<file path="src/rtl/led_wave_ctrl.sv">
// Button/switch conditioning, wave direction FSM and step-rate divider.
// This stage feeds the LED wave display, which moves one position per step according to dir.
module led_wave_ctrl #(
  parameter int DB_CYCLES = 1000000,
  parameter int SLOW_DIV  = 12500000,
  parameter int FAST_DIV  = 6250000,
  parameter int CNT_W     = 24
) (
  input  logic       Clk,
  input  logic       Rst_n,
  input  logic       Left,
  input  logic       Right,
  input  logic       Sw,
  output logic [1:0] dir,
  output logic       step,
  output logic       fast,
  output logic       left_evt,
  output logic       right_evt
);

  localparam int DB_W = (DB_CYCLES > 2) ? $clog2(DB_CYCLES) : 1;
  localparam logic [DB_W-1:0]  DB_LAST   = DB_W'(DB_CYCLES - 2);
  localparam logic [CNT_W-1:0] SLOW_LAST = CNT_W'(SLOW_DIV - 1);
  localparam logic [CNT_W-1:0] FAST_LAST = CNT_W'(FAST_DIV - 1);
  // Channel order {Sw, Right, Left}; buttons idle high, the switch idles low.
  localparam logic [2:0] IDLE_LVL = 3'b011;

  typedef enum logic [1:0] {
    IDLE  = 2'b00,
    LEFT  = 2'b10,
    RIGHT = 2'b01
  } dir_e;

  logic [2:0]      raw;
  logic [2:0]      sync1_q, sync2_q, prev_q;
  logic [2:0]      db_q, db_d;
  logic [1:0]      db_prev_q;
  logic [DB_W-1:0] dbc_q [3];
  logic [DB_W-1:0] dbc_d [3];
  logic [1:0]      evt;
  logic            fast_chg;

  dir_e             state_q, state_d;
  logic [CNT_W-1:0] cnt_q, cnt_d;
  logic [CNT_W-1:0] div_last;
  logic             step_q, step_d;

  assign raw = {Sw, Right, Left};

  always_ff @(posedge Clk or negedge Rst_n) begin
    if (!Rst_n) begin
      sync1_q   <= IDLE_LVL;
      sync2_q   <= IDLE_LVL;
      prev_q    <= IDLE_LVL;
      db_q      <= IDLE_LVL;
      db_prev_q <= IDLE_LVL[1:0];
      for (int i = 0; i < 3; i++) dbc_q[i] <= '0;
    end else begin
      sync1_q   <= raw;
      sync2_q   <= sync1_q;
      prev_q    <= sync2_q;
      db_q      <= db_d;
      db_prev_q <= db_q[1:0];
      for (int i = 0; i < 3; i++) dbc_q[i] <= dbc_d[i];
    end
  end

  // The clearing edge counts as the first stable sample, so the level is
  // accepted on the DB_CYCLES-th consecutive sample that differs from db_q.
  always_comb begin
    db_d = db_q;
    for (int i = 0; i < 3; i++) begin
      dbc_d[i] = '0;
      if (sync2_q[i] == db_q[i] || sync2_q[i] != prev_q[i]) begin
        dbc_d[i] = '0;
      end else if (dbc_q[i] == DB_LAST) begin
        db_d[i] = sync2_q[i];
      end else begin
        dbc_d[i] = dbc_q[i] + 1'b1;
      end
    end
  end

  assign evt      = db_prev_q & ~db_q[1:0];
  assign fast_chg = db_d[2] != db_q[2];

  always_ff @(posedge Clk or negedge Rst_n) begin
    if (!Rst_n) begin
      state_q <= IDLE;
      cnt_q   <= '0;
      step_q  <= 1'b0;
    end else begin
      state_q <= state_d;
      cnt_q   <= cnt_d;
      step_q  <= step_d;
    end
  end

  always_comb begin
    state_d = state_q;
    if (evt[0] && !evt[1]) begin
      state_d = LEFT;
    end else if (evt[1] && !evt[0]) begin
      state_d = RIGHT;
    end
  end

  // The divider runs on state_q, so the first step lands a full period after dir changes.
  always_comb begin
    div_last = db_q[2] ? FAST_LAST : SLOW_LAST;
    cnt_d    = '0;
    step_d   = 1'b0;
    if (state_q == IDLE || fast_chg) begin
      cnt_d  = '0;
      step_d = 1'b0;
    end else if (cnt_q == div_last) begin
      cnt_d  = '0;
      step_d = 1'b1;
    end else begin
      cnt_d  = cnt_q + 1'b1;
    end
  end

  assign dir       = state_q;
  assign step      = step_q;
  assign fast      = db_q[2];
  assign left_evt  = evt[0];
  assign right_evt = evt[1];

endmodule

</file>
<file path="config.mk">
export PLATFORM = asap7
export DESIGN_NAME = led_wave_ctrl
export DESIGN_NICKNAME = d
export VERILOG_FILES = /design/src/rtl/led_wave_ctrl.sv
export SDC_FILE = /design/constraint.sdc
export NUM_CORES = 1
export LEC_CHECK = 0
export BUFFER_PORTS_ARGS = -buffer_cell BUFx4_ASAP7_75t_R
export CAP_MARGIN = 20
export CORE_MARGIN = 2.5
export CORE_UTILIZATION = 46
export CORNER = WC
export CTS_CLUSTER_DIAMETER = 50
export CTS_CLUSTER_SIZE = 24
export DETAILED_ROUTE_END_ITERATION = 10
export GPL_TIMING_DRIVEN = 0
export PLACE_DENSITY_LB_ADDON = 0.05
export SYNTH_ARGS = -nofsm -noshare
export SYNTH_HDL_FRONTEND = slang
export SYNTH_SLANG_ARGS = --single-unit
</file>
<file path="constraint.sdc">
# times in ps, capacitances in fF
create_clock -name Clk -period 460 [get_ports Clk]
set_clock_uncertainty 10 [all_clocks]
set_input_delay 92 -clock Clk [delete_from_list [all_inputs] [get_ports Clk]]
set_output_delay 92 -clock Clk [all_outputs]
set_load 1 [all_outputs]
</file>
==> qor.yml, run 1 <==
routing:
  ant_nets: 0
  drtIter0Drc: 128
  wl_per_cell_um: 1.68
  vias: 4917
  firstDrtPassIters: 3
  detail_route.vias_per_cell: 6.52
  drc: 0
  wl_mm: 1.27
timing:
  period_minus_slack_ps: 468
  worst_slack_ps: -7.71
  rsz0062_at_grt: "yes"
  min_period_over_period_pct: 102
  slew_viol_final: 0
  worst_slew_pin_slew_ps: 105
  fmaxAchievable_mhz: 2140
  hold_viol_final: 0
  setup_viol_count_final: 4
  max_slew_margin_pct: 67.1
yosys:
  synthFlopType: "DFFASRHQNx1"
  ys_ff_latch: 101
  synth_top_area_share_pct: 53.1
  ys_types: 27
  synth.avg_cell_area_um2: 0.156
  async_flop_share_pct: 100
  yosysWarnings: 1
  synth_area_leaders: "DFFASRHQNx1 53%, AND3x1 6.7%, NAND2x1 5.7%"
  yosysTopAreaCell: "DFFASRHQNx1"
  ys_seq_area_share_pct: 53.1
  post_synth_instance_area_um2: 72.1
  syn-instance-count: 462
  synthTopCellsByCount: "101 x DFFASRHQNx1, 55 x AND3x1, 47 x NAND2x1, 35 x OR3x1, 32 x INVx1"
  yosysMostFrequentCell: "DFFASRHQNx1"
critical_path:
  setup.worst_path.start: "dbc_q[23]"
  critPathArrivalTime_ps: 528
  critical_path.endpoint: "dbc_q[36]"
  r2r-end: "dbc_q[36]"
  reg2regPathDepth: 6
  worst-setup-path-type: "reg -> reg"
  r2r_setup_slack_ps: -8
  required_ps: 520
  crit_path_max_fanout: 8
  worstSetupStartpointType: "flip-flop"
  crit_path_end_kind: "flip-flop"
  rr_startpoint: "dbc_q[23]"
run:
  cap_violations: 0
grt:
  grt_use_total_pct: 5.19
  use_m4_pct: 1.78
  grtUsagem2_pct: 11.8
  grt_busiest_layer: "M2"
  grt_max_degree: 41
  grt_pass1_vias: 4534
  m3_usage_pct: 10.6
  grt_overflow: 0
  grt_pass1_wl_mm: 2.12
floorplanning:
  core_area_um2: 152
  start_util_pct: 47.6
  die_area_um2: 307
  pin_count: 11
  rows: 45
  die_w_um: 17.5
  die_h_um: 17.5
hold_path:
  hp-class: "in -> reg"
  min_path_cells: 2
pwr:
  combPwrFrac_pct: 7.7
  switching_power_uw: 82.5
  power.internal_uw: 163
  peakVddDrop_uv: 1290
  leakagePower_nw: 915
  clockPowerShare_pct: 44.9
  seq_power_share_pct: 47.4
  pwr_density_cell_nw_per_um2: 2790
  p_sw_share_pct: 33.5
clock_network:
  cts-htree-levels: 3
  cts_max_path_buffers: 2
  clk_latency_ps: 97
  cts_root_buf: "BUFx4"
  tritoncts: "done"
  clkSinkCount: 101
  clk_pin_slew_ps: 44
  cts_buffers: 9
cells_and_area:
  syn_to_final_growth_pct: 22.4
  antenna_cells: 0
  nNetsFinal: 664
  layout-drive-gt1-share_pct: 28.8
  utilization_pct: 58.2
  fin_area_um2: 88.3
place:
  placed_cell_area_um2: 80.9
  dp_hpwl_um: 832
  numPortBuffers: 10
  routabilityCongestion: 0.517
outcome:
  violations: "negative setup slack"
  status: "finished with violations"
==> how the worst min path moves through the flow <==
stage               startpoint      endpoint  slack [ps]
finish                   Right    sync1_q[1]          16
global route             Right    sync1_q[1]           5
CTS                      Rst_n     cnt_q[14]           4
detailed placement  sync1_q[0]    sync2_q[0]          58
global placement    sync1_q[0]    sync2_q[0]          58
floorplan                Rst_n  db_prev_q[0]          39
==> power groups by stage <==
| stage | clock (mW) | combinational [mW] | sequential, mW |
|---|---|---|---|
| after floorplan | 0 | 0.00992 | 0.121 |
| after global placement | 0 | 0.0153 | 0.121 |
| after detailed placement | 0 | 0.0169 | 0.122 |
| after CTS | 0.113 | 0.0188 | 0.117 |
| after global routing | 0.120 | 0.0205 | 0.117 |
| final | 0.111 | 0.0190 | 0.117 |
==> placed cells by master, fill, tap and decap left out, drive strengths merged, types with 2 or more instances in the layout <==
cell type	count
AND2	14
AND3	56
AND4	16
AND5	2
AO21	4
AOI21	4
BUF	117
DFFASRHQN	101
INV	36
MAJ	2
NAND2	47
NOR2	11
NOR3	2
OA21	4
OA211	7
OAI21	27
OR2	21
OR3	35
OR4	31
OR5	7
TIEHI	101
XNOR2	4
XOR2	13
==> stage by stage <==
stage	power [mW]	setup slack (ps)	hold WS (ps)	setup TNS, ps	cells
after global routing	0.258	-17.1	4.95	-123	754
after global placement	0.137	-84.5	57.7	-1301	662
after detailed placement	0.138	-85.1	58.1	-1419	664
after CTS	0.249	-14.3	3.84	-41.3	734
after floorplan	0.131	-61.7	39.2	-436	562
final	0.246	-7.71	16.1	-19.9	754
==> per-layer routing <==
metal	share of wire, %	wire, um
M3	52	658
M7	0	0
M6	0	0
M2	41	519
M5	1.2	15
M4	6.0	76
==> registers in the layout, indices dropped and copies added, names as in the netlist <==
| register | flops |
|---|---|
| dir | 2 |
| db_q | 3 |
| cnt_q | 24 |
| prev_q | 3 |
| sync2_q | 3 |
| step | 1 |
| dbc_q | 60 |
| sync1_q | 3 |
| db_prev_q | 2 |
==> critical path, cell delays in order (launching register included) <==
cell         delay (ps)
DFFASRHQNx1         100
OR5x1                84
OR4x1                69
OR4x1                66
BUFx6f               36
XOR2x2               48
AND2x2               29
==> logic make-up (layout without fill, tap and decap cells) <==
logic type	Yosys count	in the layout	synth area share, %
buffers and inverters	51	153	4.17
xor gates and xnor gates	17	17	3.78
adders and majority gates	2	2	0.364
AOI/OAI and AO/OA	47	47	7.40
DFF	101	101	53.1
other	1	101	0.0607
and+or+nand+nor	243	243	31.1
==> area by class of cell <==
cell class | count | area (um2)
inverters | 32 | 1.40
plain buffers | 14 | 1.33
fillers | 837 | 63.3
well taps | 90 | 2.62
clock buffers | 12 | 1.27
multi-input cells | 309 | 31.1
tie cells | 101 | 4.42
flip-flops and latches | 101 | 38.3
clock inverters | 4 | 0.379
repair buffers | 91 | 7.49
==> repair_timing <==
item | CTS | global route
gates resized for setup | 5 | 6
endpoints found under the hold margin | 26 | 2
setup buffers | 52 | 22
hold buffers | 4 | 1
pin swaps | 19 | 22
endpoints found under the setup margin | 41 | 35
Note: power is estimated with default switching activity, not from simulation.
==> run 2, diff against run 1 <==
- MAX_ROUTING_LAYER: not set -> M5
- SLEW_MARGIN: not set -> 20
==> run 2 against run 1 <==
Against the previous run: the run still ends with negative setup slack unresolved; power fell by 0.42%; combinational power is essentially flat; flip-flop and latch count unchanged; non-clock buffer count shrank 3; critical path depth unchanged; largest cell class unchanged.
==> qor.yml, run 2 (same netlist as run 1, synthesis figures left out) <==
clock_network:
  clkSinkCount: 101
  tritoncts: "done"
  cts_root_buf: "BUFx4"
  clk_latency_ps: 97
  cts_buffers: 9
  cts_max_path_buffers: 2
  cts-htree-levels: 3
  clk_pin_slew_ps: 44
critical_path:
  crit_path_max_fanout: 8
  worstSetupStartpointType: "flip-flop"
  critPathArrivalTime_ps: 530
  worst-setup-path-type: "reg -> reg"
  crit_path_end_kind: "flip-flop"
  required_ps: 520
place:
  dp_hpwl_um: 839
  placed_cell_area_um2: 80.9
  routabilityCongestion: 0.568
  dpl_worst_slack_ps: -85.2
  numPortBuffers: 10
routing:
  drtIter0Drc: 133
  detail_route.vias_per_cell: 6.53
  firstDrtPassIters: 2
  wl_mm: 1.28
  drc: 0
  wl_per_cell_um: 1.71
  ant_nets: 0
  vias: 4901
pwr:
  leakagePower_nw: 913
  pwr_density_cell_nw_per_um2: 2790
  switching_power_uw: 82.7
  p_sw_share_pct: 33.7
  clockPowerShare_pct: 44.6
  peakVddDrop_uv: 1400
  power.internal_uw: 162
  seq_power_share_pct: 47.6
  combPwrFrac_pct: 7.8
timing:
  max_slew_margin_pct: 67.4
  worst_slack_ps: -9.42
  fmaxAchievable_mhz: 2130
  hold_viol_final: 0
  setup_viol_count_final: 4
  min_period_over_period_pct: 102
  period_minus_slack_ps: 469
  rsz0062_at_grt: "yes"
  slew_viol_final: 0
  worst_slew_pin_slew_ps: 104
cells_and_area:
  layout_common_cells: "101 x DFFASRHQNx1, 101 x TIEHIx1, 80 x BUFx2"
  syn_to_final_growth_pct: 22.1
  nFillCells: 834
  nNetsFinal: 661
  largest-register: "dbc_q"
  antenna_cells: 0
  fin_area_um2: 88.0
  layout-drive-gt1-share_pct: 28.5
  largest_reg_flops: 60
  reg.largest.list: "dbc_q (60), cnt_q (24)"
hold_path:
  hp-class: "in -> reg"
floorplanning:
  rows: 45
  core_area_um2: 152
  die_h_um: 17.5
  start_util_pct: 47.6
  die_area_um2: 307
  pin_count: 11
  die_w_um: 17.5
grt:
  grt_pass1_vias: 4554
  grt_max_degree: 40
  grt_use_total_pct: 6.71
  grt_pass1_wl_mm: 2.13
  grt_overflow: 0
run:
  cap_violations: 0
outcome:
  violations: "negative setup slack"
  status: "finished with violations"
==> run 2: cell count changes in the layout (fill, tap and decap cells not counted), sizes merged <==
cell  before  now
BUF      117  113
==> run 2: per-stage QoR <==
stage / total power, mW / utilization (%) / setup TNS, ps / std cells / hold WS [ps]
floorplan: 0.131 / - / -436 / 562 / 39.2
global placement: 0.137 / 52.9 / -1303 / 662 / 57.7
detailed placement: 0.138 / 53.4 / -1422 / 664 / 57.9
CTS: 0.248 / 57.3 / -40.7 / 736 / 9.77
global route: 0.255 / 58.1 / -101 / 750 / 5.95
finish: 0.245 / 58.1 / -24.9 / 750 / 16.0
==> run 2: timing repair <==
item / 4_1_cts / 5_1_grt
setup buffers: 53 / 17
resized for setup: 5 / 8
pin swaps: 19 / 22
hold buffers: 6 / 0
setup endpoints to repair: 41 / 32
endpoints found under the hold margin: 27 / 0
==> run 2: final timing paths <==
kind	endpoint	cells past startpoint	startpoint	slack, ps
min	sync1_q[1]	2	Right	16
min reg2reg	sync2_q[0]	1	sync1_q[0]	57
max	dbc_q[36]	6	dbc_q[24]	-9
max reg2reg	dbc_q[36]	6	dbc_q[24]	-9
min in group asynchronous	dbc_q[5]	3	Rst_n	19
max in group asynchronous	sync1_q[0]	4	Rst_n	316
==> run 2: cell type report <==
class	instances	area [um2]	share of cell area, %
multi-input cells	309	31.1	35.3
clock buffers	11	1.20	1.36
tie cells	101	4.42	5.02
clock inverters	4	0.394	0.447
plain buffers	14	1.37	1.56
inverters	32	1.41	1.61
flip-flops and latches	101	38.3	43.5
well taps	90	2.62	2.98
repair buffers	88	7.29	8.28
==> run 2: power groups by stage <==
stage	sequential, mW	clock (mW)	combinational, mW
final	0.117	0.109	0.0192
after global routing	0.117	0.117	0.0207
after CTS	0.117	0.112	0.0191
after detailed placement	0.122	0	0.0169
after global placement	0.121	0	0.0153
after floorplan	0.121	0	0.00992
==> run 2: critical path, stage by stage (launching register included) <==
cell and delay, ps:
DFFASRHQNx1 101, OR5x1 83, OR4x1 69, OR4x1 66, BUFx6f 36, XOR2x2 48
AND2x2 28
==> run 2: routing by layer <==
metal / up-vias / global-route usage [%] / routed length (um)
M2: 2843 / 11.5 / 528
M3: 139 / 10.6 / 662
M1: 1894 / - / -
M5: 0 / 1.08 / 19
M4: 25 / 1.74 / 69
M6: 0 / - / 0
M7: - / - / 0
==> run 3, diff against run 2 <==
- CORE_MARGIN: 2.5 -> 3
==> run 3 against run 2 <==
Against the previous run: utilization up 0.50 points; the flow still finishes with violations (negative setup slack); wire length is 2.1% higher; count of clock-buffer cells in the layout up 1; hold slack is essentially flat; non-clock buffer count increased by 6.
==> qor.yml, run 3 (same netlist as run 1, synthesis figures left out) <==
timing:
  min_period_over_period_pct: 103
  rsz0062_at_grt: "yes"
  setup-tns-final_ps: -62.6
  fmaxAchievable_mhz: 2100
  max_slew_margin_pct: 67.2
  hold_viol_final: 0
  setup_viol_count_final: 7
  worst_slew_pin_slew_ps: 105
  fin_hold_ws_ps: 16.0
  worst_slack_ps: -15.8
  period_minus_slack_ps: 476
  slew_viol_final: 0
place:
  numPortBuffers: 10
  dp.cells: 664
  routabilityCongestion: 0.551
  dp_hpwl_um: 855
clock_network:
  clk_latency_ps: 98
  clkSinkCount: 101
  cts_max_path_buffers: 2
  cts_root_buf: "BUFx4"
  cts_buffers: 9
  tritoncts: "done"
  cts-htree-levels: 3
  clk_pin_slew_ps: 44
critical_path:
  cpPeakStageDelay_ps: 103
  critPathArrivalTime_ps: 541
  r2r_setup_slack_ps: -16
  worst-setup-path-type: "reg -> reg"
  crit_path_end_kind: "flip-flop"
  crit_path_top_delay_cell: "DFFASRHQNx1"
  crit_path_max_fanout: 8
  critPathMostFrequentCell: "OR4x1"
  required_ps: 525
  path_cells: "OR4x1 > OR4x1 > BUFx6f > OR4x1 > XOR2x2 > AND3x1"
  worstSetupStartpointType: "flip-flop"
cells_and_area:
  utilization_pct: 58.6
  syn_to_final_growth_pct: 23.2
  instances_no_fill: 757
  largest_reg_flops: 60
  antenna_cells: 0
  nFillCells: 820
  nNetsFinal: 667
  layout_common_cells: "101 x DFFASRHQNx1, 101 x TIEHIx1, 82 x BUFx2"
  reg.largest.list: "dbc_q (60), cnt_q (24)"
  layout-drive-gt1-share_pct: 28.9
  largest-register: "dbc_q"
floorplanning:
  die_h_um: 18.5
  core_area_um2: 152
  pin_count: 11
  die_area_um2: 343
  die_w_um: 18.5
  start_util_pct: 47.6
  rows: 45
grt:
  grt_overflow: 0
  grt_pass1_wl_mm: 2.17
  grt_pass1_vias: 4553
  grt_use_total_pct: 6.06
  grt_max_degree: 46
routing:
  wl_mm: 1.31
  drc: 0
  firstDrtPassIters: 3
  drtIter0Drc: 85
  vias: 4928
  ant_nets: 0
  detail_route.vias_per_cell: 6.51
  wl_per_cell_um: 1.73
pwr:
  peakVddDrop_uv: 1200
  pwr_density_cell_nw_per_um2: 2810
  leakagePower_nw: 933
  p_total_uw: 250
hold_path:
  hp-class: "in -> reg"
run:
  cap_violations: 0
outcome:
  status: "finished with violations"
  violations: "negative setup slack"
## run 3: worst paths after layout
path	start	to	cells after the start
max in group asynchronous	Rst_n	sync1_q[0]	4
max	cnt_q[2]	cnt_q[18]	6
min reg2reg	sync1_q[0]	sync2_q[0]	1
max reg2reg	cnt_q[2]	cnt_q[18]	6
min in group asynchronous	Rst_n	cnt_q[22]	3
min	Sw	sync1_q[2]	2
## run 3: where the power goes
part | internal, mW | total (mW) | switching (mW)
Combinational | 0.00573 | 0.0196 | 0.0132
Clock | 0.0449 | 0.113 | 0.0685
Sequential | 0.116 | 0.117 | 0.00109
## run 3: critical path: cells and delay by family, from the launching register on
family / cells / cell delay, ps
XOR/XNOR: 1 / 53
buffers and inverters: 1 / 40
AND/OR/NAND/NOR: 4 / 248
flip-flops: 1 / 103
## run 3: timing repair
action | CTS | global route
hold endpoints to repair | 27 | 0
gates resized for setup | 5 | 6
hold buffers | 6 | 0
pin swaps | 18 | 16
cloned | 0 | 0
setup endpoints to repair | 41 | 30
setup buffers | 58 | 18
## run 3: layout make-up
| type | instances | area (um2) | area share [%] |
|---|---|---|---|
| plain buffers | 15 | 1.50 | 1.69 |
| clock buffers | 12 | 1.34 | 1.51 |
| clock inverters | 4 | 0.379 | 0.427 |
| inverters | 32 | 1.41 | 1.59 |
| multi-input cells | 309 | 31.0 | 34.9 |
| flip-flops and latches | 101 | 38.3 | 43.1 |
| well taps | 90 | 2.62 | 2.96 |
| tie cells | 101 | 4.42 | 4.97 |
| repair buffers | 93 | 7.86 | 8.85 |
## run 3: stage by stage
step	setup WS, ps	cell area [um2]
after floorplan	-61.7	76.6
after global placement	-84.5	80.2
after detailed placement	-86.1	81.1
after CTS	-18.4	87.5
after global routing	-23.3	88.8
final	-15.8	88.8
## run 3: metal layers
layer  GRT usage [%]  vias to the layer above  routed length (um)
M1                 -                     1907                   -
M2              10.3                     2858                 525
M3              9.70                      147                 688
M4              1.54                       16                  76
M5             0.906                        0                  16
M6                 -                        0                   0
M7                 -                        -                   0
